This design was run with a modified .lib file in place of the original IHP SG13G2 PDK's. Gate delays, capacitances and power were changed (see the excerpt below), so these are not the results of the original IHP SG13G2. The PDK's .lef, .gds and wire RC files are unchanged.

### src/rtl/mmio_axil_master_if.sv
// AXI-Lite bus bundle for the MMIO master; the master modport drives addresses, data and readies,
// and the slave modport is the peripheral side.
interface mmio_axil_master_if #(
  parameter int ADDR_W = 32,
  parameter int DATA_W = 32
);
  logic [ADDR_W-1:0]   awaddr;
  logic                awvalid;
  logic                awready;
  logic [DATA_W-1:0]   wdata;
  logic [DATA_W/8-1:0] wstrb;
  logic                wvalid;
  logic                wready;
  logic [1:0]          bresp;
  logic                bvalid;
  logic                bready;
  logic [ADDR_W-1:0]   araddr;
  logic                arvalid;
  logic                arready;
  logic [DATA_W-1:0]   rdata;
  logic [1:0]          rresp;
  logic                rvalid;
  logic                rready;

  modport master (
    output awaddr, awvalid, wdata, wstrb, wvalid, bready, araddr, arvalid, rready,
    input  awready, wready, bresp, bvalid, arready, rdata, rresp, rvalid
  );

  modport slave (
    input  awaddr, awvalid, wdata, wstrb, wvalid, bready, araddr, arvalid, rready,
    output awready, wready, bresp, bvalid, arready, rdata, rresp, rvalid
  );
endinterface

### src/rtl/mmio_axil_master.sv
// Single-outstanding sequencer from the core's MMIO load/store port onto an AXI-Lite master,
// with a per-transaction bus-phase timeout and a one-cycle response pulse.
module mmio_axil_master #(
  parameter int ADDR_W         = 32,
  parameter int DATA_W         = 32,
  parameter int TIMEOUT_CYCLES = 255
) (
  input  logic                clk_i,
  input  logic                rst_n_i,
  input  logic                req_valid_i,
  input  logic                req_write_i,
  input  logic [ADDR_W-1:0]   req_addr_i,
  input  logic [DATA_W-1:0]   req_wdata_i,
  input  logic [DATA_W/8-1:0] req_wstrb_i,
  output logic                req_ready_o,
  output logic                rsp_valid_o,
  output logic [DATA_W-1:0]   rsp_rdata_o,
  output logic                rsp_err_o,
  mmio_axil_master_if.master  m_axi
);

  localparam int STRB_W = DATA_W / 8;
  localparam int CNT_W  = (TIMEOUT_CYCLES > 1) ? $clog2(TIMEOUT_CYCLES + 1) : 1;
  localparam logic [CNT_W-1:0] CNT_LAST = CNT_W'(TIMEOUT_CYCLES - 1);
  localparam bit   TO_EN = (TIMEOUT_CYCLES != 0);

  typedef enum logic [2:0] {IDLE, WR_AW_W, WR_B, RD_AR, RD_R, RESP} state_t;

  state_t              state_reg, state_next;
  logic [ADDR_W-1:0]   addr_reg, addr_next;
  logic [DATA_W-1:0]   wdata_reg, wdata_next;
  logic [STRB_W-1:0]   wstrb_reg, wstrb_next;
  logic                awvalid_reg, awvalid_next;
  logic                wvalid_reg, wvalid_next;
  logic                arvalid_reg, arvalid_next;
  logic                bready_reg, rready_reg;
  logic                req_ready_reg, rsp_valid_reg;
  logic [CNT_W-1:0]    cnt_reg, cnt_next;
  logic [DATA_W-1:0]   rsp_rdata_reg, rsp_rdata_next;
  logic                rsp_err_reg, rsp_err_next;
  logic                timeout_hit;
  logic                b_err, r_err;

  // SLVERR (2'b10) and DECERR (2'b11) are errors; OKAY and EXOKAY are not.
  assign b_err = (m_axi.bresp == 2'b10) || (m_axi.bresp == 2'b11);
  assign r_err = (m_axi.rresp == 2'b10) || (m_axi.rresp == 2'b11);
  assign timeout_hit = TO_EN && (cnt_reg == CNT_LAST);

  always_comb begin
    state_next     = state_reg;
    addr_next      = addr_reg;
    wdata_next     = wdata_reg;
    wstrb_next     = wstrb_reg;
    awvalid_next   = awvalid_reg;
    wvalid_next    = wvalid_reg;
    arvalid_next   = arvalid_reg;
    cnt_next       = cnt_reg;
    rsp_rdata_next = rsp_rdata_reg;
    rsp_err_next   = rsp_err_reg;

    case (state_reg)
      IDLE: begin
        if (req_valid_i) begin
          addr_next  = req_addr_i;
          wdata_next = req_wdata_i;
          wstrb_next = req_wstrb_i;
          cnt_next   = '0;
          if (req_write_i) begin
            awvalid_next = 1'b1;
            wvalid_next  = 1'b1;
            state_next   = WR_AW_W;
          end else begin
            arvalid_next = 1'b1;
            state_next   = RD_AR;
          end
        end
      end
      WR_AW_W: begin
        awvalid_next = awvalid_reg & ~m_axi.awready;
        wvalid_next  = wvalid_reg & ~m_axi.wready;
        if (!awvalid_next && !wvalid_next) state_next = WR_B;
      end
      RD_AR: begin
        if (m_axi.arready) begin
          arvalid_next = 1'b0;
          state_next   = RD_R;
        end
      end
      WR_B: begin
        if (m_axi.bvalid) begin
          state_next     = RESP;
          rsp_err_next   = b_err;
          rsp_rdata_next = '0;
        end
      end
      RD_R: begin
        if (m_axi.rvalid) begin
          state_next     = RESP;
          rsp_err_next   = r_err;
          rsp_rdata_next = r_err ? '0 : m_axi.rdata;
        end
      end
      RESP:    state_next = IDLE;
      default: state_next = IDLE;
    endcase

    // A B/R beat accepted in the limit cycle still completes normally; otherwise abort.
    if (state_reg inside {WR_AW_W, WR_B, RD_AR, RD_R}) begin
      cnt_next = cnt_reg + 1'b1;
      if (timeout_hit && state_next != RESP) begin
        state_next     = RESP;
        awvalid_next   = 1'b0;
        wvalid_next    = 1'b0;
        arvalid_next   = 1'b0;
        rsp_err_next   = 1'b1;
        rsp_rdata_next = '0;
      end
    end
  end

  always_ff @(posedge clk_i or negedge rst_n_i) begin
    if (!rst_n_i) begin
      state_reg     <= IDLE;
      addr_reg      <= '0;
      wdata_reg     <= '0;
      wstrb_reg     <= '0;
      awvalid_reg   <= 1'b0;
      wvalid_reg    <= 1'b0;
      arvalid_reg   <= 1'b0;
      bready_reg    <= 1'b0;
      rready_reg    <= 1'b0;
      req_ready_reg <= 1'b1;
      rsp_valid_reg <= 1'b0;
      cnt_reg       <= '0;
      rsp_rdata_reg <= '0;
      rsp_err_reg   <= 1'b0;
    end else begin
      state_reg     <= state_next;
      addr_reg      <= addr_next;
      wdata_reg     <= wdata_next;
      wstrb_reg     <= wstrb_next;
      awvalid_reg   <= awvalid_next;
      wvalid_reg    <= wvalid_next;
      arvalid_reg   <= arvalid_next;
      bready_reg    <= (state_next == WR_B);
      rready_reg    <= (state_next == RD_R);
      req_ready_reg <= (state_next == IDLE);
      rsp_valid_reg <= (state_next == RESP);
      cnt_reg       <= cnt_next;
      rsp_rdata_reg <= rsp_rdata_next;
      rsp_err_reg   <= rsp_err_next;
    end
  end

  assign req_ready_o   = req_ready_reg;
  assign rsp_valid_o   = rsp_valid_reg;
  assign rsp_rdata_o   = rsp_rdata_reg;
  assign rsp_err_o     = rsp_err_reg;
  assign m_axi.awaddr  = addr_reg;
  assign m_axi.awvalid = awvalid_reg;
  assign m_axi.wdata   = wdata_reg;
  assign m_axi.wstrb   = wstrb_reg;
  assign m_axi.wvalid  = wvalid_reg;
  assign m_axi.bready  = bready_reg;
  assign m_axi.araddr  = addr_reg;
  assign m_axi.arvalid = arvalid_reg;
  assign m_axi.rready  = rready_reg;

endmodule
### src/flat_wrapper.sv
// flat-port wrapper written by rule: the top's interface ports become plain ports
module mmio_axil_master_flat 
#(
  parameter int ADDR_W         = 32,
  parameter int DATA_W         = 32,
  parameter int TIMEOUT_CYCLES = 255
)
  (clk_i, rst_n_i, req_valid_i, req_write_i, req_addr_i, req_wdata_i, req_wstrb_i, req_ready_o, rsp_valid_o, rsp_rdata_o, rsp_err_o, m_axi_awaddr, m_axi_awvalid, m_axi_wdata, m_axi_wstrb, m_axi_wvalid, m_axi_bready, m_axi_araddr, m_axi_arvalid, m_axi_rready, m_axi_awready, m_axi_wready, m_axi_bresp, m_axi_bvalid, m_axi_arready, m_axi_rdata, m_axi_rresp, m_axi_rvalid);
  mmio_axil_master_if #(.ADDR_W(ADDR_W), .DATA_W(DATA_W)) m_axi_i ();
  input  logic clk_i;
  input  logic rst_n_i;
  input  logic req_valid_i;
  input  logic req_write_i;
  input  logic [ADDR_W-1:0] req_addr_i;
  input  logic [DATA_W-1:0] req_wdata_i;
  input  logic [DATA_W/8-1:0] req_wstrb_i;
  output logic req_ready_o;
  output logic rsp_valid_o;
  output logic [DATA_W-1:0] rsp_rdata_o;
  output logic rsp_err_o;
  output wire logic [$bits(m_axi_i.awaddr)-1:0] m_axi_awaddr;
  output wire logic [$bits(m_axi_i.awvalid)-1:0] m_axi_awvalid;
  output wire logic [$bits(m_axi_i.wdata)-1:0] m_axi_wdata;
  output wire logic [$bits(m_axi_i.wstrb)-1:0] m_axi_wstrb;
  output wire logic [$bits(m_axi_i.wvalid)-1:0] m_axi_wvalid;
  output wire logic [$bits(m_axi_i.bready)-1:0] m_axi_bready;
  output wire logic [$bits(m_axi_i.araddr)-1:0] m_axi_araddr;
  output wire logic [$bits(m_axi_i.arvalid)-1:0] m_axi_arvalid;
  output wire logic [$bits(m_axi_i.rready)-1:0] m_axi_rready;
  input wire logic [$bits(m_axi_i.awready)-1:0] m_axi_awready;
  input wire logic [$bits(m_axi_i.wready)-1:0] m_axi_wready;
  input wire logic [$bits(m_axi_i.bresp)-1:0] m_axi_bresp;
  input wire logic [$bits(m_axi_i.bvalid)-1:0] m_axi_bvalid;
  input wire logic [$bits(m_axi_i.arready)-1:0] m_axi_arready;
  input wire logic [$bits(m_axi_i.rdata)-1:0] m_axi_rdata;
  input wire logic [$bits(m_axi_i.rresp)-1:0] m_axi_rresp;
  input wire logic [$bits(m_axi_i.rvalid)-1:0] m_axi_rvalid;
  assign m_axi_awaddr = m_axi_i.awaddr;
  assign m_axi_awvalid = m_axi_i.awvalid;
  assign m_axi_wdata = m_axi_i.wdata;
  assign m_axi_wstrb = m_axi_i.wstrb;
  assign m_axi_wvalid = m_axi_i.wvalid;
  assign m_axi_bready = m_axi_i.bready;
  assign m_axi_araddr = m_axi_i.araddr;
  assign m_axi_arvalid = m_axi_i.arvalid;
  assign m_axi_rready = m_axi_i.rready;
  assign m_axi_i.awready = m_axi_awready;
  assign m_axi_i.wready = m_axi_wready;
  assign m_axi_i.bresp = m_axi_bresp;
  assign m_axi_i.bvalid = m_axi_bvalid;
  assign m_axi_i.arready = m_axi_arready;
  assign m_axi_i.rdata = m_axi_rdata;
  assign m_axi_i.rresp = m_axi_rresp;
  assign m_axi_i.rvalid = m_axi_rvalid;
  mmio_axil_master #(.ADDR_W(ADDR_W), .DATA_W(DATA_W), .TIMEOUT_CYCLES(TIMEOUT_CYCLES)) u_core (.clk_i(clk_i), .rst_n_i(rst_n_i), .req_valid_i(req_valid_i), .req_write_i(req_write_i), .req_addr_i(req_addr_i), .req_wdata_i(req_wdata_i), .req_wstrb_i(req_wstrb_i), .req_ready_o(req_ready_o), .rsp_valid_o(rsp_valid_o), .rsp_rdata_o(rsp_rdata_o), .rsp_err_o(rsp_err_o), .m_axi(m_axi_i));
endmodule
### config.mk
export PLATFORM = ihp-sg13g2
export DESIGN_NAME = mmio_axil_master_flat
export DESIGN_NICKNAME = d
export VERILOG_FILES = /design/src/rtl/mmio_axil_master_if.sv /design/src/rtl/mmio_axil_master.sv /design/src/flat_wrapper.sv
export SDC_FILE = /design/constraint.sdc
export NUM_CORES = 1
export LEC_CHECK = 0
export BUFFER_PORTS_ARGS = -buffer_cell sg13g2_buf_2
export CAP_MARGIN = 20
export CORE_UTILIZATION = 39
export DETAILED_ROUTE_END_ITERATION = 6
export LIB_FILES = /design/modified/sg13g2_stdcell_typ_1p20V_25C.lib
export PLACE_DENSITY = 0.76
export SETUP_SLACK_MARGIN = 0.5
export SLEW_MARGIN = 10
export SYNTH_ARGS = -nofsm -noshare
export SYNTH_HDL_FRONTEND = slang
export SYNTH_SLANG_ARGS = --single-unit
### constraint.sdc
create_clock -name clk_i -period 2.7 [get_ports clk_i]
set_input_delay 0.54 -clock clk_i [delete_from_list [all_inputs] [get_ports clk_i]]
set_output_delay 0.54 -clock clk_i [all_outputs]
set_load 0.005 [all_outputs]
### ihp-sg13g2_excerpts/config.mk
# From ihp-sg13g2/config.mk (excerpt)
# The design's config.mk overrides what is set with ?=.
export DONT_USE_CELLS += \
sg13g2_lgcp_1 \
sg13g2_sighold \
sg13g2_slgcp_1 \
sg13g2_dfrbp_2
export CORE_MARGIN ?= 17.5
export PLACE_DENSITY ?= 0.65
export MIN_ROUTING_LAYER    ?= Metal2
export MAX_ROUTING_LAYER    ?= Metal5
### ihp-sg13g2_excerpts/tech.lef
# From ihp-sg13g2/lef/sg13g2_tech.lef (excerpt)
LAYER Metal2
  TYPE ROUTING ;
  DIRECTION VERTICAL ;
  PITCH 0.48 ;
  WIDTH 0.20 ;
END Metal2
LAYER Metal3
  TYPE ROUTING ;
  DIRECTION HORIZONTAL ;
  PITCH 0.42 ;
  WIDTH 0.20 ;
END Metal3
LAYER Metal4
  TYPE ROUTING ;
  DIRECTION VERTICAL ;
  PITCH 0.48 ;
  WIDTH 0.20 ;
END Metal4
LAYER Metal5
  TYPE ROUTING ;
  DIRECTION HORIZONTAL ;
  PITCH 0.42 ;
  WIDTH 0.20 ;
END Metal5
# From ihp-sg13g2/lef/sg13g2_stdcell.lef (excerpt)
SITE CoreSite
  CLASS CORE ;
  SIZE 0.48 BY 3.78 ;
END CoreSite
### ihp-sg13g2_excerpts/setRC.tcl
# From ihp-sg13g2/setRC.tcl (excerpt)
# kohm/um and pF/um, for estimates until the routed wires are extracted.
set_layer_rc -layer Metal2 -resistance 2.53519E-03 -capacitance 1.69121E-04
set_layer_rc -layer Metal3 -resistance 1.54329E-03 -capacitance 1.82832E-04
set_layer_rc -layer Metal4 -resistance 6.31424E-04 -capacitance 1.66454E-04
set_layer_rc -layer Metal5 -resistance 6.84051E-04 -capacitance 8.57431E-05
set_wire_rc -signal -resistance 2.07259E-03 -capacitance 1.73072E-04
set_wire_rc -clock -resistance 2.48603E-03 -capacitance 1.44812E-04
### ihp-sg13g2_excerpts/modified/cells.lib
/* Modified .lib (not the original IHP SG13G2 values) */
/* Excerpt of the modified library that the flow read. Cells: for some kinds of gate, the type with
   the most total area after synthesis (run 1). Some cells of the worst setup path after synthesis
   (run 1) are included. Some of that path's arcs have their delay table, with only the index points
   near the path's slews and loads. Where several tables fit an arc's edges, the slowest sets its
   delay; tables that set no delay on this path are left out. The other tables are samples, cut to
   their first index points. Other cells, attributes and tables are omitted. */
/* /design/modified/sg13g2_stdcell_typ_1p20V_25C.lib (modified) */
library (sg13g2_stdcell_typ_1p20V_25C) {
  delay_model : table_lookup;
  capacitive_load_unit (1,pf);
  leakage_power_unit : "1pW";
  time_unit : "1ns";
  voltage_unit : "1V";
  nom_voltage : 1.2;
  power_lut_template (POWER_7x7ds1) {
    variable_1 : input_transition_time;
    variable_2 : total_output_net_capacitance;
  }
  lu_table_template (TIMING_DELAY_7x7ds1) {
    variable_1 : input_net_transition;
    variable_2 : total_output_net_capacitance;
  }
  power_lut_template (passive_POWER_7x1ds1) {
    variable_1 : input_transition_time;
  }
  cell (sg13g2_a21o_1) {
    area : 12.7008;
    pin (X) {
      direction : "output";
      function : "((A1*A2)+B1)";
      max_capacitance : 0.3;
      timing () {
        related_pin : "A2";
        timing_sense : positive_unate;
        timing_type : combinational;
        when : "!B1";
        cell_fall (TIMING_DELAY_7x7ds1) {
          index_1 ("0.0966, 0.174");
          index_2 ("0.001, 0.0234, 0.039");
          values ( \
            "0.189798, 0.283596, 0.335606", \
            "0.221116, 0.316896, 0.369334" \
          );
        }
      }
    }
    pin (A1) {
      direction : "input";
      capacitance : 0.00230994;
      rise_capacitance : 0.00230348;
      fall_capacitance : 0.00231641;
    }
    pin (A2) {
      direction : "input";
      capacitance : 0.00238624;
      rise_capacitance : 0.00242368;
      fall_capacitance : 0.00234879;
    }
    pin (B1) {
      direction : "input";
      capacitance : 0.00223689;
      rise_capacitance : 0.00229157;
      fall_capacitance : 0.00218221;
    }
  }
  cell (sg13g2_a22oi_1) {
    area : 10.8486;
    cell_leakage_power : 172.193;
    pin (Y) {
      direction : "output";
      function : "!((A1*A2)+(B1*B2))";
      max_capacitance : 0.3;
      internal_power () {
        related_pin : "B2";
        rise_power (POWER_7x7ds1) {
          index_1 ("0.0186, 0.0966, 0.174");
          index_2 ("0.001, 0.0234, 0.039");
          values ( \
            "0.00205639, 0.00225057, 0.00224119", \
            "0.00184595, 0.00207088, 0.00211889", \
            "0.0018876, 0.00205545, 0.00204867" \
          );
        }
      }
    }
    pin (A1) {
      direction : "input";
      capacitance : 0.00263807;
      rise_capacitance : 0.00261848;
      fall_capacitance : 0.00265765;
    }
    pin (A2) {
      direction : "input";
      capacitance : 0.00263134;
      rise_capacitance : 0.002675;
      fall_capacitance : 0.00258768;
    }
    pin (B1) {
      direction : "input";
      capacitance : 0.00258219;
      rise_capacitance : 0.00269879;
      fall_capacitance : 0.0024656;
    }
    pin (B2) {
      direction : "input";
      capacitance : 0.00256308;
      rise_capacitance : 0.00261697;
      fall_capacitance : 0.0025092;
    }
  }
  cell (sg13g2_and3_1) {
    area : 12.7008;
    pin (X) {
      direction : "output";
      function : "(A*B*C)";
      max_capacitance : 0.3;
      timing () {
        related_pin : "C";
        timing_sense : positive_unate;
        timing_type : combinational;
        cell_fall (TIMING_DELAY_7x7ds1) {
          index_1 ("0.0186, 0.0966");
          index_2 ("0.001, 0.0234");
          values ( \
            "0.102996, 0.190434", \
            "0.160321, 0.24883" \
          );
        }
      }
    }
    pin (A) {
      direction : "input";
      capacitance : 0.00268786;
      rise_capacitance : 0.00268032;
      fall_capacitance : 0.0026954;
    }
    pin (B) {
      direction : "input";
      capacitance : 0.00266527;
      rise_capacitance : 0.00270992;
      fall_capacitance : 0.00262063;
    }
    pin (C) {
      direction : "input";
      capacitance : 0.00267383;
      rise_capacitance : 0.00273121;
      fall_capacitance : 0.00261645;
    }
  }
  cell (sg13g2_and4_1) {
    area : 14.5152;
    cell_leakage_power : 182.291;
    pin (X) {
      direction : "output";
      function : "(A*B*C*D)";
      max_capacitance : 0.3;
    }
    pin (A) {
      direction : "input";
      capacitance : 0.00251196;
      rise_capacitance : 0.00249778;
      fall_capacitance : 0.00252613;
    }
    pin (B) {
      direction : "input";
      capacitance : 0.00264554;
      rise_capacitance : 0.00268208;
      fall_capacitance : 0.00260899;
    }
    pin (C) {
      direction : "input";
      capacitance : 0.00264066;
      rise_capacitance : 0.00268707;
      fall_capacitance : 0.00259425;
    }
    pin (D) {
      direction : "input";
      capacitance : 0.0026491;
      rise_capacitance : 0.00270551;
      fall_capacitance : 0.00259268;
    }
  }
  cell (sg13g2_buf_1) {
    area : 7.2576;
    cell_leakage_power : 113.627;
    pin (X) {
      direction : "output";
      function : "A";
      max_capacitance : 0.3;
    }
    pin (A) {
      direction : "input";
      capacitance : 0.00187861;
      rise_capacitance : 0.00190297;
      fall_capacitance : 0.00185426;
    }
  }
  cell (sg13g2_buf_4) {
    area : 14.5152;
    pin (X) {
      direction : "output";
      function : "A";
      max_capacitance : 1.2;
      timing () {
        related_pin : "A";
        timing_sense : positive_unate;
        timing_type : combinational;
        cell_fall (TIMING_DELAY_7x7ds1) {
          index_1 ("0.0186, 0.0966");
          index_2 ("0.001, 0.0936, 0.156");
          values ( \
            "0.104282, 0.211499, 0.270639", \
            "0.166741, 0.275642, 0.335044" \
          );
        }
      }
    }
    pin (A) {
      direction : "input";
      capacitance : 0.00307278;
      rise_capacitance : 0.00320314;
      fall_capacitance : 0.00294244;
    }
  }
  cell (sg13g2_dfrbpq_1) {
    area : 48.9888;
    cell_leakage_power : 571.778;
    pin (Q) {
      direction : "output";
      function : "IQ";
      max_capacitance : 0.3;
      timing () {
        related_pin : "CLK";
        timing_sense : non_unate;
        timing_type : rising_edge;
        cell_rise (TIMING_DELAY_7x7ds1) {
          index_1 ("0.0186, 0.0966");
          index_2 ("0.001, 0.0234");
          values ( \
            "0.151623, 0.214909", \
            "0.188067, 0.251911" \
          );
        }
      }
    }
    pin (CLK) {
      direction : "input";
      capacitance : 0.00246502;
      rise_capacitance : 0.00264272;
      fall_capacitance : 0.00225769;
      internal_power () {
        rise_power (passive_POWER_7x1ds1) {
          index_1 ("0.0186, 0.0966, 0.174");
          values ( \
            "0.00662808, 0.0063963, 0.00641214" \
          );
        }
      }
    }
    pin (D) {
      direction : "input";
      capacitance : 0.00126346;
      rise_capacitance : 0.00125448;
      fall_capacitance : 0.00127245;
    }
    pin (RESET_B) {
      direction : "input";
      capacitance : 0.00452713;
      rise_capacitance : 0.00453597;
      fall_capacitance : 0.00451976;
    }
    ff (IQ,IQN) {
      clear : "RESET_B'";
      clocked_on : "CLK";
      next_state : "D";
    }
  }
  cell (sg13g2_inv_1) {
    area : 5.4432;
    cell_leakage_power : 69.3035;
    pin (Y) {
      direction : "output";
      function : "!(A)";
      max_capacitance : 0.3;
      timing () {
        related_pin : "A";
        timing_sense : negative_unate;
        timing_type : combinational;
        cell_rise (TIMING_DELAY_7x7ds1) {
          index_1 ("0.0186, 0.0966, 0.174");
          index_2 ("0.001, 0.0234, 0.039");
          values ( \
            "0.0203591, 0.0840479, 0.126856", \
            "0.0394351, 0.126105, 0.170619", \
            "0.0489647, 0.15942, 0.209125" \
          );
        }
      }
    }
    pin (A) {
      direction : "input";
      capacitance : 0.00286745;
      rise_capacitance : 0.0029192;
      fall_capacitance : 0.00281571;
    }
  }
  cell (sg13g2_mux2_1) {
    area : 18.144;
    cell_leakage_power : 280.826;
    pin (X) {
      direction : "output";
      function : "(!S*A0)+(S*A1)";
      max_capacitance : 0.3;
      timing () {
        related_pin : "A0";
        timing_sense : positive_unate;
        timing_type : combinational;
        cell_rise (TIMING_DELAY_7x7ds1) {
          index_1 ("0.0186, 0.0966, 0.174");
          index_2 ("0.001, 0.0234");
          values ( \
            "0.129863, 0.245946", \
            "0.188239, 0.304869", \
            "0.227963, 0.346061" \
          );
        }
      }
      internal_power () {
        related_pin : "S";
        rise_power (POWER_7x7ds1) {
          index_1 ("0.0186, 0.0966");
          index_2 ("0.001, 0.0234");
          values ( \
            "0.00862293, 0.0089845", \
            "0.00853616, 0.00887939" \
          );
        }
      }
    }
    pin (A0) {
      direction : "input";
      capacitance : 0.00278055;
      rise_capacitance : 0.00282301;
      fall_capacitance : 0.00273808;
    }
    pin (A1) {
      direction : "input";
      capacitance : 0.00288461;
      rise_capacitance : 0.0029269;
      fall_capacitance : 0.00284232;
    }
    pin (S) {
      direction : "input";
      capacitance : 0.00505031;
      rise_capacitance : 0.00509659;
      fall_capacitance : 0.00500403;
    }
  }
  cell (sg13g2_nand3_1) {
    area : 9.072;
    cell_leakage_power : 127.29;
    pin (Y) {
      direction : "output";
      function : "!(A*B*C)";
      max_capacitance : 0.3;
    }
    pin (A) {
      direction : "input";
      capacitance : 0.00270698;
      rise_capacitance : 0.0027408;
      fall_capacitance : 0.00267317;
    }
    pin (B) {
      direction : "input";
      capacitance : 0.00282892;
      rise_capacitance : 0.00292802;
      fall_capacitance : 0.00272983;
    }
    pin (C) {
      direction : "input";
      capacitance : 0.00280042;
      rise_capacitance : 0.00291423;
      fall_capacitance : 0.0026866;
    }
  }
  cell (sg13g2_nand3b_1) {
    area : 12.7008;
    pin (Y) {
      direction : "output";
      function : "!(!A_N*B*C)";
      max_capacitance : 0.3;
      timing () {
        related_pin : "B";
        timing_sense : negative_unate;
        timing_type : combinational;
        cell_fall (TIMING_DELAY_7x7ds1) {
          index_1 ("0.0186, 0.0966, 0.174");
          index_2 ("0.001, 0.0234");
          values ( \
            "0.0916573, 0.313645", \
            "0.132075, 0.368281", \
            "0.159766, 0.418975" \
          );
        }
      }
    }
    pin (A_N) {
      direction : "input";
      capacitance : 0.00208921;
      rise_capacitance : 0.00211737;
      fall_capacitance : 0.00206103;
    }
    pin (B) {
      direction : "input";
      capacitance : 0.0027947;
      rise_capacitance : 0.00289406;
      fall_capacitance : 0.00269534;
    }
    pin (C) {
      direction : "input";
      capacitance : 0.00281045;
      rise_capacitance : 0.00292448;
      fall_capacitance : 0.00269642;
    }
  }
  cell (sg13g2_nor2_1) {
    area : 7.2576;
    cell_leakage_power : 98.679;
    pin (Y) {
      direction : "output";
      function : "!(A+B)";
      max_capacitance : 0.3;
      timing () {
        related_pin : "A";
        timing_sense : negative_unate;
        timing_type : combinational;
        cell_rise (TIMING_DELAY_7x7ds1) {
          index_1 ("0.0186, 0.0966");
          index_2 ("0.001, 0.0234");
          values ( \
            "0.0591465, 0.243813", \
            "0.0925109, 0.287696" \
          );
        }
      }
    }
    pin (A) {
      direction : "input";
      capacitance : 0.00273661;
      rise_capacitance : 0.00271096;
      fall_capacitance : 0.00276226;
    }
    pin (B) {
      direction : "input";
      capacitance : 0.00262715;
      rise_capacitance : 0.00269349;
      fall_capacitance : 0.00256081;
    }
  }
  cell (sg13g2_o21ai_1) {
    area : 9.072;
    cell_leakage_power : 126.64;
    pin (Y) {
      direction : "output";
      function : "!((A1+A2)*B1)";
      max_capacitance : 0.3;
      timing () {
        related_pin : "A1";
        timing_sense : negative_unate;
        timing_type : combinational;
        cell_rise (TIMING_DELAY_7x7ds1) {
          index_1 ("0.0186, 0.0966");
          index_2 ("0.001, 0.0234, 0.039");
          values ( \
            "0.0721888, 0.241517, 0.357463", \
            "0.102976, 0.276515, 0.392766" \
          );
        }
      }
    }
    pin (A1) {
      direction : "input";
      capacitance : 0.00293325;
      rise_capacitance : 0.00301384;
      fall_capacitance : 0.00285266;
    }
    pin (A2) {
      direction : "input";
      capacitance : 0.00290632;
      rise_capacitance : 0.00306896;
      fall_capacitance : 0.00274368;
    }
    pin (B1) {
      direction : "input";
      capacitance : 0.00279238;
      rise_capacitance : 0.00287067;
      fall_capacitance : 0.00271409;
    }
  }
  cell (sg13g2_or3_1) {
    area : 12.7008;
    cell_leakage_power : 103.635;
    pin (X) {
      direction : "output";
      function : "(A+B+C)";
      max_capacitance : 0.3;
      timing () {
        related_pin : "A";
        timing_sense : positive_unate;
        timing_type : combinational;
        cell_fall (TIMING_DELAY_7x7ds1) {
          index_1 ("0.0186, 0.0966, 0.174");
          index_2 ("0.001, 0.0234");
          values ( \
            "0.200777, 0.313943", \
            "0.241559, 0.354959", \
            "0.270029, 0.385215" \
          );
        }
      }
    }
    pin (A) {
      direction : "input";
      capacitance : 0.00246452;
      rise_capacitance : 0.00247457;
      fall_capacitance : 0.00245448;
    }
    pin (B) {
      direction : "input";
      capacitance : 0.00240125;
      rise_capacitance : 0.00243616;
      fall_capacitance : 0.00236634;
    }
    pin (C) {
      direction : "input";
      capacitance : 0.00228293;
      rise_capacitance : 0.00237442;
      fall_capacitance : 0.00219144;
    }
  }
  cell (sg13g2_xor2_1) {
    area : 14.5152;
    cell_leakage_power : 199.602;
    pin (X) {
      direction : "output";
      function : "(A^B)";
      max_capacitance : 0.3;
      timing () {
        related_pin : "A";
        timing_sense : non_unate;
        timing_type : combinational;
        cell_rise (TIMING_DELAY_7x7ds1) {
          index_1 ("0.0186, 0.0966");
          index_2 ("0.001, 0.0234");
          values ( \
            "0.0663606, 0.215454", \
            "0.0986937, 0.252857" \
          );
        }
      }
    }
    pin (A) {
      direction : "input";
      capacitance : 0.00517074;
      rise_capacitance : 0.00523229;
      fall_capacitance : 0.00510919;
    }
    pin (B) {
      direction : "input";
      capacitance : 0.00462205;
      rise_capacitance : 0.00469509;
      fall_capacitance : 0.00454901;
    }
  }
}
Results with the modified .lib:
# ---- Use of the excerpt's cells after synthesis (run 1)
# cell count total_area_um2
set synth_cells_by_type {}
lappend synth_cells_by_type {dfrbpq_1 119 5829.7}
lappend synth_cells_by_type {mux2_1 69 1251.9}
lappend synth_cells_by_type {a22oi_1 35 379.7}
lappend synth_cells_by_type {nor2_1 44 319.3}
lappend synth_cells_by_type {buf_1 42 304.8}
lappend synth_cells_by_type {nand3_1 7 63.5}
lappend synth_cells_by_type {o21ai_1 7 63.5}
lappend synth_cells_by_type {buf_4 3 43.5}
lappend synth_cells_by_type {inv_1 7 38.1}
lappend synth_cells_by_type {nand3b_1 3 38.1}
lappend synth_cells_by_type {or3_1 3 38.1}
lappend synth_cells_by_type {and4_1 2 29.0}
lappend synth_cells_by_type {xor2_1 2 29.0}
lappend synth_cells_by_type {a21o_1 2 25.4}
lappend synth_cells_by_type {and3_1 1 12.7}
lappend synth_cells_by_type {{types not in the excerpt (10)} 49 442.7}
lappend synth_cells_by_type {{all cells} 395 8909.2}

# ---- Cell delays on the worst setup path before layout (run 1)
# OpenSTA, ideal clock, no wires.
dict set report synth_launch {
  path_kind {input port to flip-flop}
  port_arrival_ns 0.5400
}
# cell pins edges in_slew_ns fanout load_pF arc_delay_ns
set synth_arcs {}
lappend synth_arcs {nand3b_1 B->Y rise->fall 0.0000 2 0.0049 0.1200}
lappend synth_arcs {a21o_1 A2->X fall->fall 0.1138 1 0.0029 0.2049}
lappend synth_arcs {buf_4 A->X fall->fall 0.0431 9 0.0212 0.1475}
lappend synth_arcs {and3_1 C->X fall->fall 0.0532 1 0.0029 0.1360}
lappend synth_arcs {buf_4 A->X fall->fall 0.0376 10 0.0247 0.1471}
lappend synth_arcs {or3_1 A->X fall->fall 0.0572 3 0.0059 0.2458}
lappend synth_arcs {and2_1 B->X fall->fall 0.0656 1 0.0013 0.1249}
dict set report synth_capture {
  arrival_time_ns 1.6662
  required_ns 2.5813
  path_slack_ns 0.9151
}

Results with the modified .lib:
==> impl_summary.md, run 1 <==
Global route
Global routing finished with a remaining overflow of 0. The number of global-route vias before repair was 4,414. The initial antenna violation count was 0.

Entering global routing, the biggest net connects 17 pins. The first-pass GRT wire length is 33,400 um. Across every metal layer, demand over resource in global routing totals 0.0857.

Logic synthesis
Of the total synthesized cell area, the portion taken by AND, OR, NAND and NOR gates is 0.0819. Of the synthesized area, sequential elements account for 0.654. The synthesized-area fraction occupied by ao, oa, aoi and oai cells is 0.0648. Of the total synthesized cell area, the portion taken by XOR and XNOR cells is 0.00489. The dominant combinational cell family by area after synthesis is multiplexers. Synthesis inferred 119 register bits. A synthesized cell averages approximately 23 um^2. The fraction of synthesized area in multiplexers is 0.141. Counting every net in the synthesized netlist gives 508. The cell area after technology mapping is 8910 um^2. The post-synthesis cell type count is 25.

Synthesis handed over a netlist of 395 instances. The top flip-flop cell by instance count after synthesis is dfrbpq_1. For this run, the number of Yosys warnings is 1.

Critical path
The endpoint identified for the worst register-to-register timing path is u_core.rsp_rdata_o[9]. The signal arrival time at the worst endpoint is 2.49 ns. The signal on the critical path passes through nand3b_1 > a21o_1 > buf_2 > buf_2 > buf_1 > a22oi_1 > nor2_1. The biggest fanout along the worst timing path is 8. The launching element type of the critical path is a flop.

STA classifies the critical path endpoint as a flop. The required time of the critical path is 3.19 ns. For this run, the slowest stage of the critical path takes 0.31 ns. The cell with the biggest individual delay on the critical path is a21o_1. The dominant cell type by count on the critical path is buf_2. The worst-case register-to-register setup slack is 0.70 ns.

The category of the most critical setup path is reg2reg. The cell depth of the worst flop-to-flop path is 7. The startpoint of the most critical register-to-register path is u_core.state_reg[1].

Detailed routing
Dividing the detail-routed wire length by the instance count gives 31.9 um. The violation count after the first detailed-route iteration is ~190. The detailed router placed 4,036 vias in this run. After detailed routing, the wire length on Metal2 is 11,400 um. The DRC violations left is 0. Detailed routing placed a total of approximately 230 um of wire on Metal4. The routed design has 22,400 um of wire. After detailed routing, the Metal3 layer carries around 11,000 um of wire.

The remaining antenna violation count is 0. The detailed-router iteration count before antenna repair is 4. In the routed layout, each cell is associated on average with a via count of 5.75.

Timing
Headroom to the max-slew limit came out at 0.845. Subtracting the final worst setup slack from the clock period gives 2.00 ns. The final worst clock skew is 0.0112 ns. The final sum of negative setup slack is 0 ns.

On the final layout, the worst hold slack is 0.189 ns. The transition time at the pin with the least slew margin is 0.390 ns. Based on the critical path, the design can be clocked at up to ~500 MHz.

Setup violations remaining at the end of the flow were counted as 0. Dividing the final minimum period by the clock period gives 0.742. The max-fanout violation count came to 1. The hold violation total from the final report is 0. The number of pins with negative max-slew slack in the final report came to 0. Setup repair after global routing left no endpoint under its margin.

Die
The total core area is around 22,000 um^2. The initial core utilization is 0.401. The number of primary I/O pins is 253. The overall die width is 186 um.

The number of rows in the core area is 39. The floorplan die area is about 35,000 um^2. For this floorplan the total number of well-tap instances is 0. The vertical extent of the die is roughly 190 um.

Placement
The total half-perimeter wirelength after legalization and detailed placement is 17,400 um. Routability-driven placement finished with a final weighted congestion of 0.585. Once placement completed, the tool counted placed cells totaling 644. In this run the tool buffered the top-level ports with between 200 and 300 buffer cells.

Worst hold path
The startpoint of the tightest hold check path is m_axi_rdata[25]. The path category of the worst min-delay check is in2reg. Counting instances, the worst hold path has a depth of 3. The worst hold path terminates at u_core.rsp_rdata_o[25].

Final layout
The repair_antennas step left the layout with diodes totalling 0. The share of layout cells above drive strength 1 is 0.440. The area of all sequential standard cells is roughly 6000 um^2.

The final cell count without fillers is 702. After the last flow step, the layout net total stands at 808. Compared with the post-synthesis result, the final layout area differs by 42.6%. The area taken by multi-input logic gates is 2600 um^2. The layout has about 1,100 filler cells.

Outcome
The checks that failed: fanout limit. The flow ran to the end, but the final reports show violations.

CTS
The number of hold buffers added after cts is 0. After clock tree synthesis, the clock-pin slew on the worst setup and hold paths is 0.04 ns. In this run the deepest clock path goes through 3 buffers. In this run, CTS created clock tree buffers numbering 49. Counting every sink on the clock net gives 119. The level count of the clock H-tree is 5. The clock latency on the worst-skew pair is 0.63 ns. The clock tree from TritonCTS is done. Post-CTS timing repair inserted 0 buffers for setup. In this run the clock root is driven by a buf_8.

Power and ir drop
The worst supply voltage drop on vdd is approximately 3.1 mV. Summing internal, switching and leakage power gives 6480 uW. The power per cell area is 510 nW/um^2.

In this run the static leakage power is 0.619 uW.

Job
Max-cap violations in this run came to 0.
## how the worst max path moves through the flow
stage / to / startpoint / slack, ns / cells after the start
floorplan: u_core.rsp_valid_o / m_axi_rvalid / 0.92 / 7
global placement: u_core.m_axi.wdata[6] / req_valid_i / 0.40 / 6
detailed placement: u_core.rsp_rdata_o[9] / m_axi_bvalid / 0.37 / 8
CTS: u_core.rsp_rdata_o[1] / u_core.cnt_reg[2] / 0.63 / 6
global route: u_core.rsp_rdata_o[9] / u_core.state_reg[1] / 0.51 / 7
finish: u_core.rsp_rdata_o[9] / u_core.state_reg[1] / 0.70 / 7
## placed cells by master (no fill, tap or decap), drive strengths merged
cell type / n
buf: 353
dfrbpq: 119
mux2: 69
nor2: 44
a22oi: 35
inv: 16
a21oi: 12
nand2: 8
o21ai: 7
nand3: 7
nand2b: 5
nor3: 4
nand3b: 3
and2: 3
or3: 3
nand4: 3
and4: 2
nor2b: 2
a21o: 2
xor2: 2
xnor2: 1
and3: 1
nor4: 1
## Yosys cell counts (4+ instances only)
cell	number	area, um^2
nand2_1	8	58.1
a22oi_1	35	380
nand2b_1	5	45.4
o21ai_1	7	63.5
nor2_1	44	319
dfrbpq_1	119	5830
buf_2	10	90.7
inv_1	7	38.1
mux2_1	69	1250
nor3_1	4	36.3
buf_1	42	305
a21oi_1	12	109
nand3_1	7	63.5
## cell type report
type                       instances  share of cell area
sequential                       119               0.459
inverter                           7             0.00300
clock inverter                     9             0.00386
timing repair buffer             304               0.211
clock buffer                      49               0.118
multi-input combinational        214               0.205
## critical path: cells and delay by family, from the launching register on
kind | cells | cell delay, ns
buffers and inverters | 3 | 0.80
AOI/OAI and AO/OA | 2 | 0.49
and+or+nand+nor | 2 | 0.32
DFF | 1 | 0.26
## metal layers
metal	GRT usage	part of all wire
Metal5	0	0
Metal4	0	0.010
Metal3	0.143	0.48
Metal2	0.206	0.51
## metrics by stage
step	worst slack, ns	area, um^2	util
after floorplan	0.915	8910	-
after global placement	0.402	11100	0.501
after detailed placement	0.373	11100	0.501
after CTS	0.627	12700	0.571
after global routing	0.509	12700	0.572
final	0.696	12700	0.572
## repair_timing
item                                   4_1_cts  5_1_grt
resized for setup                            0        5
setup endpoints to repair                    0       22
endpoints found under the hold margin        0        0
## report_power, final
group          internal (uW)  total (uW)  switching (uW)
combinational           1010        1860             851
clock                   1540        2160             619
sequential              2140        2460             324
total                   4680        6480            1790
## cell families (layout without fill, tap and decap cells)
group,count (synthesis),in the layout
flip-flops,119,119
AND/OR/NAND/NOR,86,86
multiplexers,69,69
buffers and inverters,62,369
AO/OA/AOI/OAI,56,56
XOR/XNOR,3,3
No activity file was read; power rests on OpenSTA's default activity.
==> run 2, diff against run 1 <==
--- a/config.mk
+++ b/config.mk
@@ -10,7 +10,7 @@
 export CORE_UTILIZATION = 39
 export DETAILED_ROUTE_END_ITERATION = 6
 export LIB_FILES = /design/modified/sg13g2_stdcell_typ_1p20V_25C.lib
-export PLACE_DENSITY = 0.76
+export PLACE_DENSITY = 0.79
 export SETUP_SLACK_MARGIN = 0.5
 export SLEW_MARGIN = 10
 export SYNTH_ARGS = -nofsm -noshare
==> constraint.sdc (replaced) <==
create_clock -name clk_i -period 1.7 [get_ports clk_i]
set_input_delay 0.34 -clock clk_i [delete_from_list [all_inputs] [get_ports clk_i]]
set_output_delay 0.34 -clock clk_i [all_outputs]
set_load 0.005 [all_outputs]
Results with the modified .lib:
==> impl_summary.md, run 2 (synthesis gave the netlist of run 1 again) <==
Final layout
Counting the fill cells in the layout gives 670. Leaving out fill and tap cells, the most frequent cells in the layout are 164 x buf_8, 150 x buf_2, 148 x buf_1, 91 x dfrbpq_2, 69 x mux2_1. The commonest non-fill, non-tap cell in the layout is buf_8. Of the cells placed in the final design, the portion with a size suffix greater than 1 is 0.546. The number of antenna diodes in the final layout is 0. The area growth from synthesis to final layout is 99.1%. The post-layout instance area is 17,700 um^2. The post-layout net count is 1,009.

Power and ir drop
The worst supply voltage drop on vdd is 9.30 mV. For this design the ratio of total power to cell area is 803 nW/um^2. The static leakage is approximately 0.53 uW.

CTS
Clock latency on the worst-skew pair, taken at its later pin, is around 0.63 ns. The tree built by TritonCTS fans out to 119 sinks. The level count of the clock H-tree is 5. The clock-pin transition on the worst setup and hold timing paths is 0.04 ns. The library cell used as clock root buffer is buf_8. TritonCTS built the clock tree. The number of clock buffers inserted by TritonCTS is 49. The largest buffer count on any clock path is 3.

Timing
The max-fanout violation count is 1. The minimum period implied by the final worst setup slack is 1.62 ns. Dividing the final minimum period by the clock period gives 0.954. The final number of setup-violating endpoints is 0. The number of pins with negative max-slew slack in the final report came to 0. The relative max-transition margin is 0.834. The tightest hold margin is 0.0258 ns. The hold violation total from the final report was 0. Static timing analysis puts the maximum clock frequency at between 600 and 700 MHz. Setup repair after global routing could not meet its margin everywhere. Between clock sinks in the finished design, the worst skew comes to 0.0104 ns. At the pin with the least slew margin, the transition time is a little over 0.4 ns.

Die
The number of tap cells added at floorplan is 0. The overall die width is about 190 um. 253 I/O pins were placed. The core region is 22,200 um^2.

The floorplan die area is 34,700 um^2. The die is 186 um tall. The number of rows in the core area is 39. The initial core utilization is 0.401.

Global route
The number of global-route vias before repair is 5,165. Global routing finished with a remaining overflow of 0. The first-pass GRT wire length is 42,200 um.

The initial antenna violation count was 0. Entering global routing, the biggest net connects 17 pins. For this run, the total global-route usage over all layers was measured as 0.111.

Critical path
The worst-case register-to-register setup slack is 0.08 ns. The worst register-to-register path ends at u_core.m_axi.arvalid. STA classifies the critical path startpoint as a flop. The largest stage delay on the critical path is 0.31 ns. Of all nets on the critical path, the largest fanout is 4.

The cell family contributing the most delay on the critical path is simple AND/OR/NAND/NOR gates. The termination of the worst setup path is u_core.m_axi.arvalid. The cell depth of the worst flop-to-flop path is 6. The signal arrival time at the worst endpoint is roughly 2.1 ns. Tracing the worst setup path back leads to its startpoint at u_core.cnt_reg[4]. The slowest stage of the critical path is the and3_2 cell. The category of the most critical setup path is reg2reg. The count of cell instances traversed by the critical path is 6. The required time of the critical path is 2.18 ns.

Traced cell by cell, the critical path runs through and4_1 > and4_1 > and3_2 > buf_8 > buf_8 > nor3_2. The startpoint identified for the worst register-to-register timing path is u_core.cnt_reg[4]. The count of buffering cells on the critical path with inverters included is 2. The worst setup path is captured at a flop.

Placement
Port buffering added 250 buffers. The placer's final routability congestion estimate is 0.593. The total half-perimeter wirelength after legalization and detailed placement is around 18,000 um. The placed cell area is 11,400 um^2.

Detailed routing
Dividing the detail-routed wire length by the instance count gives 36.7 um. The DRC violations left is 0. In the routed layout, each cell is associated on average with a via count of 5.95. The remaining antenna violation count is 0. The detailed-router iteration count before antenna repair is 5.

The routed wire length is between 30,000 and 40,000 um. The via count is 5,369. In this run, the number of DRC markers left after iteration 0 of detailed routing was 427.

Outcome
The final reports fail on fanout limit. The run finished, with violations left.

Worst hold path
The worst hold path belongs to the class in2reg.

Job
The number of max-cap violations is 0.
## run 2: changes by cell type in the layout (fill, tap and decap cells not counted), sizes merged
cell	delta
buf	+149
dlygate4sd3	+52
## run 2: final cells by class
| class | count | area, um^2 | share of cell area |
|---|---|---|---|
| inverter | 7 | 39.9 | 0.00225 |
| clock buffer | 49 | 1500 | 0.0848 |
| clock inverter | 9 | 49.0 | 0.00276 |
| timing repair buffer | 505 | 7370 | 0.415 |
| multi-input combinational | 214 | 2790 | 0.157 |
| sequential | 119 | 5990 | 0.338 |
## run 2: how the worst min path moves through the flow
stage	from	end	slack, ns	cells after the start
2_1_floorplan	u_core.cnt_reg[4]	u_core.cnt_reg[4]	0.27	1
3_3_place_gp	u_core.cnt_reg[6]	u_core.cnt_reg[6]	0.30	1
3_5_place_dp	u_core.cnt_reg[4]	u_core.cnt_reg[4]	0.30	1
4_1_cts	req_wdata_i[17]	u_core.m_axi.wdata[17]	0.0007	2
5_1_grt	req_wdata_i[0]	u_core.m_axi.wdata[0]	-0.02	2
6_report	req_addr_i[31]	u_core.m_axi.araddr[31]	0.03	2
## run 2: where the power goes
group          internal [uW]  switching, uW
registers               3520            806
logic                   4300           2140
clock network           2450           1040
total                  10300           3990
## run 2: metrics by stage
| stage | setup slack (ns) | total power, uW | setup TNS, ns | util | std cells |
|---|---|---|---|---|---|
| CTS | 0.174 | 12600 | 0 | 0.735 | 867 |
| global route | -0.0131 | 14900 | -0.0186 | 0.799 | 903 |
| floorplan | 0.118 | 5470 | 0 | - | 395 |
| detailed placement | -0.128 | 6980 | -4.46 | 0.512 | 668 |
| finish | 0.0782 | 14300 | 0 | 0.799 | 903 |
| global placement | -0.0878 | 6830 | -2.30 | 0.512 | 668 |
## run 2: repair_timing
item                                   in CTS  in global routing
pin swaps                                  34                 15
setup buffers                              96                 29
hold buffers                               45                  7
setup endpoints to repair                 259                259
gates resized for setup                   237                109
endpoints found under the hold margin      45                  7
## run 2: routing by layer
| layer | part of all wire | track usage | up-vias | wire length, um |
|---|---|---|---|---|
| Metal1 | - | - | 2475 | - |
| Metal2 | 0.59 | 0.312 | 2639 | 19600 |
| Metal3 | 0.35 | 0.146 | 253 | 11500 |
| Metal4 | 0.061 | 0.00349 | 2 | 2040 |
| Metal5 | 0.00015 | 0 | - | 5 |
==> run 3, diff against run 2 <==
--- a/config.mk
+++ b/config.mk
@@ -7,10 +7,12 @@
 export LEC_CHECK = 0
 export BUFFER_PORTS_ARGS = -buffer_cell sg13g2_buf_2
 export CAP_MARGIN = 20
+export CORE_MARGIN = 24
 export CORE_UTILIZATION = 39
 export DETAILED_ROUTE_END_ITERATION = 6
 export LIB_FILES = /design/modified/sg13g2_stdcell_typ_1p20V_25C.lib
 export PLACE_DENSITY = 0.79
+export REMOVE_ABC_BUFFERS = 1
 export SETUP_SLACK_MARGIN = 0.5
 export SLEW_MARGIN = 10
 export SYNTH_ARGS = -nofsm -noshare
Results with the modified .lib:
==> impl_summary.md, run 3 (synthesis gave the netlist of run 1 again) <==
Outcome
The run finished, with violations left. The checks that failed: fanout limit, setup timing.

Power and ir drop
The share of total power dissipated in combinational logic is 0.450. In this run the static leakage power is 0.539 uW. Cell internal power was estimated by the tool at ~10,000 uW. The reported net switching power is 3880 uW. Of the total power, the share spent switching nets is 0.275. The clock power share is 0.244. Power spread over the standard cell area amounts to 807 nW/um^2. IR analysis of the VDD net gives a maximum drop of 8.25 mV. The total design power is 14,100 uW.

The relative contribution of sequential cells to total power is 0.306.

CTS
The total number of clock tree sinks is ~120. TritonCTS built the clock tree. Counting along the longest clock path gives a buffer depth of 3.

In this run the clock root is driven by a buf_8. Clock latency on the worst-skew pair, taken at its later pin, is 0.62 ns. The clock-pin transition on the worst setup and hold timing paths is ~0.040 ns. The number of clock buffers added by TritonCTS is 49. The level count of the clock H-tree is 5.

Timing
The max-fanout violation count came to 1. For this run, the top clock speed supported by timing is 586 MHz. The final number of setup-violating endpoints is 4. The number of pins with negative max-slew slack in the final report is 0. At the pin with the least slew margin, the transition time is 0.375 ns. The worst pin sits at a relative slew slack of 0.851. Subtracting the final worst setup slack from the clock period gives 1.71 ns. The hold violation total from the final report was 0. The fraction of the cycle the final worst path needs is 1.00.

The final worst setup slack is -0.00608 ns. The final worst clock skew is 0.00644 ns. Setup repair after global routing could not meet its margin everywhere.

Final layout
The final-layout fill cell count is between 600 and 700. At the end of the flow, the number of nets in the layout was 989. The sequential cells in the finished layout cover a total of 6000 um^2.

The share of layout cells above drive strength 1 is 0.564. The commonest non-fill, non-tap cell in the layout is buf_8. The area growth from synthesis to final layout is 95.9%. The final cell count without fillers is 883.

0 antenna diodes ended up in the layout. In the final layout, the multi-input gates occupy 2790 um^2. The library cells used most frequently in the layout, excluding fill and tap cells, are 173 x buf_8, 148 x buf_2, 141 x buf_1, 95 x dfrbpq_2, 69 x mux2_1. For this run, the share of the core covered by cells in the final layout is 0.785.

Critical path
The signal arrival time at the worst endpoint is ~2.2 ns. The startpoint of the most critical register-to-register path is u_core.state_reg[1]. The required time of the critical path is 2.19 ns. STA classifies the critical path endpoint as a flop. STA classifies the critical path startpoint as a flop. The reg-to-reg endpoint is u_core.rsp_rdata_o[7]. The category of the most critical setup path is reg2reg.

The worst-case register-to-register setup slack is -0.006 ns. Along the worst path, the maximum fanout reaches 5. The termination of the worst setup path is u_core.rsp_rdata_o[7].

The launch point of the worst path is u_core.state_reg[1]. The cell depth of the worst flop-to-flop path is 7.

Detailed routing
In the routed design, unresolved DRC markers number 0. The mean number of vias per cell is 5.93. In this run, the number of DRC markers left after iteration 0 of detailed routing was 458.

The average wire per standard cell is 36.2 um. The wire length on Metal4 is 1500 um. Detailed routing placed a total of 11,800 um of wire on Metal3. The Metal2 layer wirelength in the final routing is 18,700 um.

The routed wire length is about 32,000 um. The first detailed-routing pass took 5 iterations. The via count is 5,238. The remaining antenna violation count is 0.

Global route
The number of global-route vias before repair is 5,031. For this run, the total global-route usage over all layers was measured as 0.0955. The first-pass GRT wire length is 41,500 um. The initial antenna violation count is 0. The Metal3 track demand over resource is 0.129.

The pin count of the biggest net entering global routing is 17. The Metal2 routing resource usage after global routing is 0.267. The routing usage on Metal4 is 0.00237. Metal2 is the most crowded layer. The total global routing overflow is 0.

Die
The number of primary I/O pins is 253. The total area inside the core boundary comes to approximately 22,000 um^2. Row generation in the floorplan step produced 39 rows. The overall die width is 199 um. The die covers roughly 40,000 um^2. Measured along the y axis, the die boundary spans between 150 and 200 um.

The number of tap cells added at floorplan is 0. The initial core utilization is 0.401.

Placement
The placer's final routability congestion estimate is around 0.60. The number of instances in the placed design is 669. The number of port buffers is 250.

The total half-perimeter wirelength after legalization and detailed placement is 19,400 um.

Job
Across the run, the number of max-cap violations was 0.

Worst hold path
The path category of the worst min-delay check is in2reg.
run 3: cell count changes in the layout (fill, tap and decap cells not counted), moves of 6 or more:
cell / previous run / this run
buf_8: 164 / 173
buf_1: 148 / 141
nor2_1: 8 / 14
dlygate4sd3_1: 52 / 36
nor2_2: 36 / 30
run 3: cell type report:
type / instances / area share
timing repair buffer: 485 / 0.405
inverter: 7 / 0.00239
clock buffer: 49 / 0.0862
multi-input combinational: 214 / 0.160
sequential: 119 / 0.344
clock inverter: 9 / 0.00281
run 3: timing repair:
action / 4_1_cts / 5_1_grt
gates resized for setup: 245 / 116
hold buffers: 20 / 16
endpoints found under the setup margin: 259 / 259
setup buffers: 90 / 30
pin swaps: 21 / 16
gates cloned: 0 / 0
hold endpoints to repair: 20 / 16
run 3: power groups by stage:
stage / registers, uW / clock network [uW] / logic, uW
2_1_floorplan: 3900 / 0 / 1430
3_5_place_dp: 3920 / 0 / 3100
4_1_cts: 4110 / 3450 / 5180
6_report: 4320 / 3440 / 6330
3_3_place_gp: 3870 / 0 / 2990
5_1_grt: 4400 / 3640 / 6660
run 3: worst min-delay path by stage:
stage / endpoint / cells after the start / start
after floorplan: u_core.cnt_reg[4] / 1 / u_core.cnt_reg[4]
after global placement: u_core.cnt_reg[4] / 1 / u_core.cnt_reg[4]
after detailed placement: u_core.cnt_reg[4] / 1 / u_core.cnt_reg[4]
after CTS: u_core.m_axi.araddr[29] / 2 / req_addr_i[29]
after global routing: u_core.m_axi.wdata[18] / 2 / req_wdata_i[18]
final: u_core.rsp_rdata_o[29] / 3 / m_axi_rdata[29]
run 3: through the flow:
step	hold slack, ns	TNS (ns)	cell area [um^2]	setup WS, ns
2_1_floorplan	0.271	-97.89	8470	-1.10
3_3_place_gp	0.285	-6.56	11400	-0.214
3_5_place_dp	0.306	-8.67	11400	-0.253
4_1_cts	0.0000268	0	16000	0.140
5_1_grt	-0.0314	-3.30	17500	-0.149
6_report	0.0208	-0.0147	17500	-0.00608
run 3: layer usage:
metal / vias to the layer above / share of wire
Metal5: - / 0.00094
Metal4: 6 / 0.047
Metal3: 234 / 0.37
Metal2: 2562 / 0.58
Metal1: 2436 / -
run 3: critical path, stage by stage, from the launching register on:
cell and delay (ns):
dfrbpq_2 0.19, buf_8 0.13, nand3b_1 0.23, nor3_1 0.25
buf_2 0.31, buf_2 0.23, a22oi_1 0.14, nor2_2 0.10
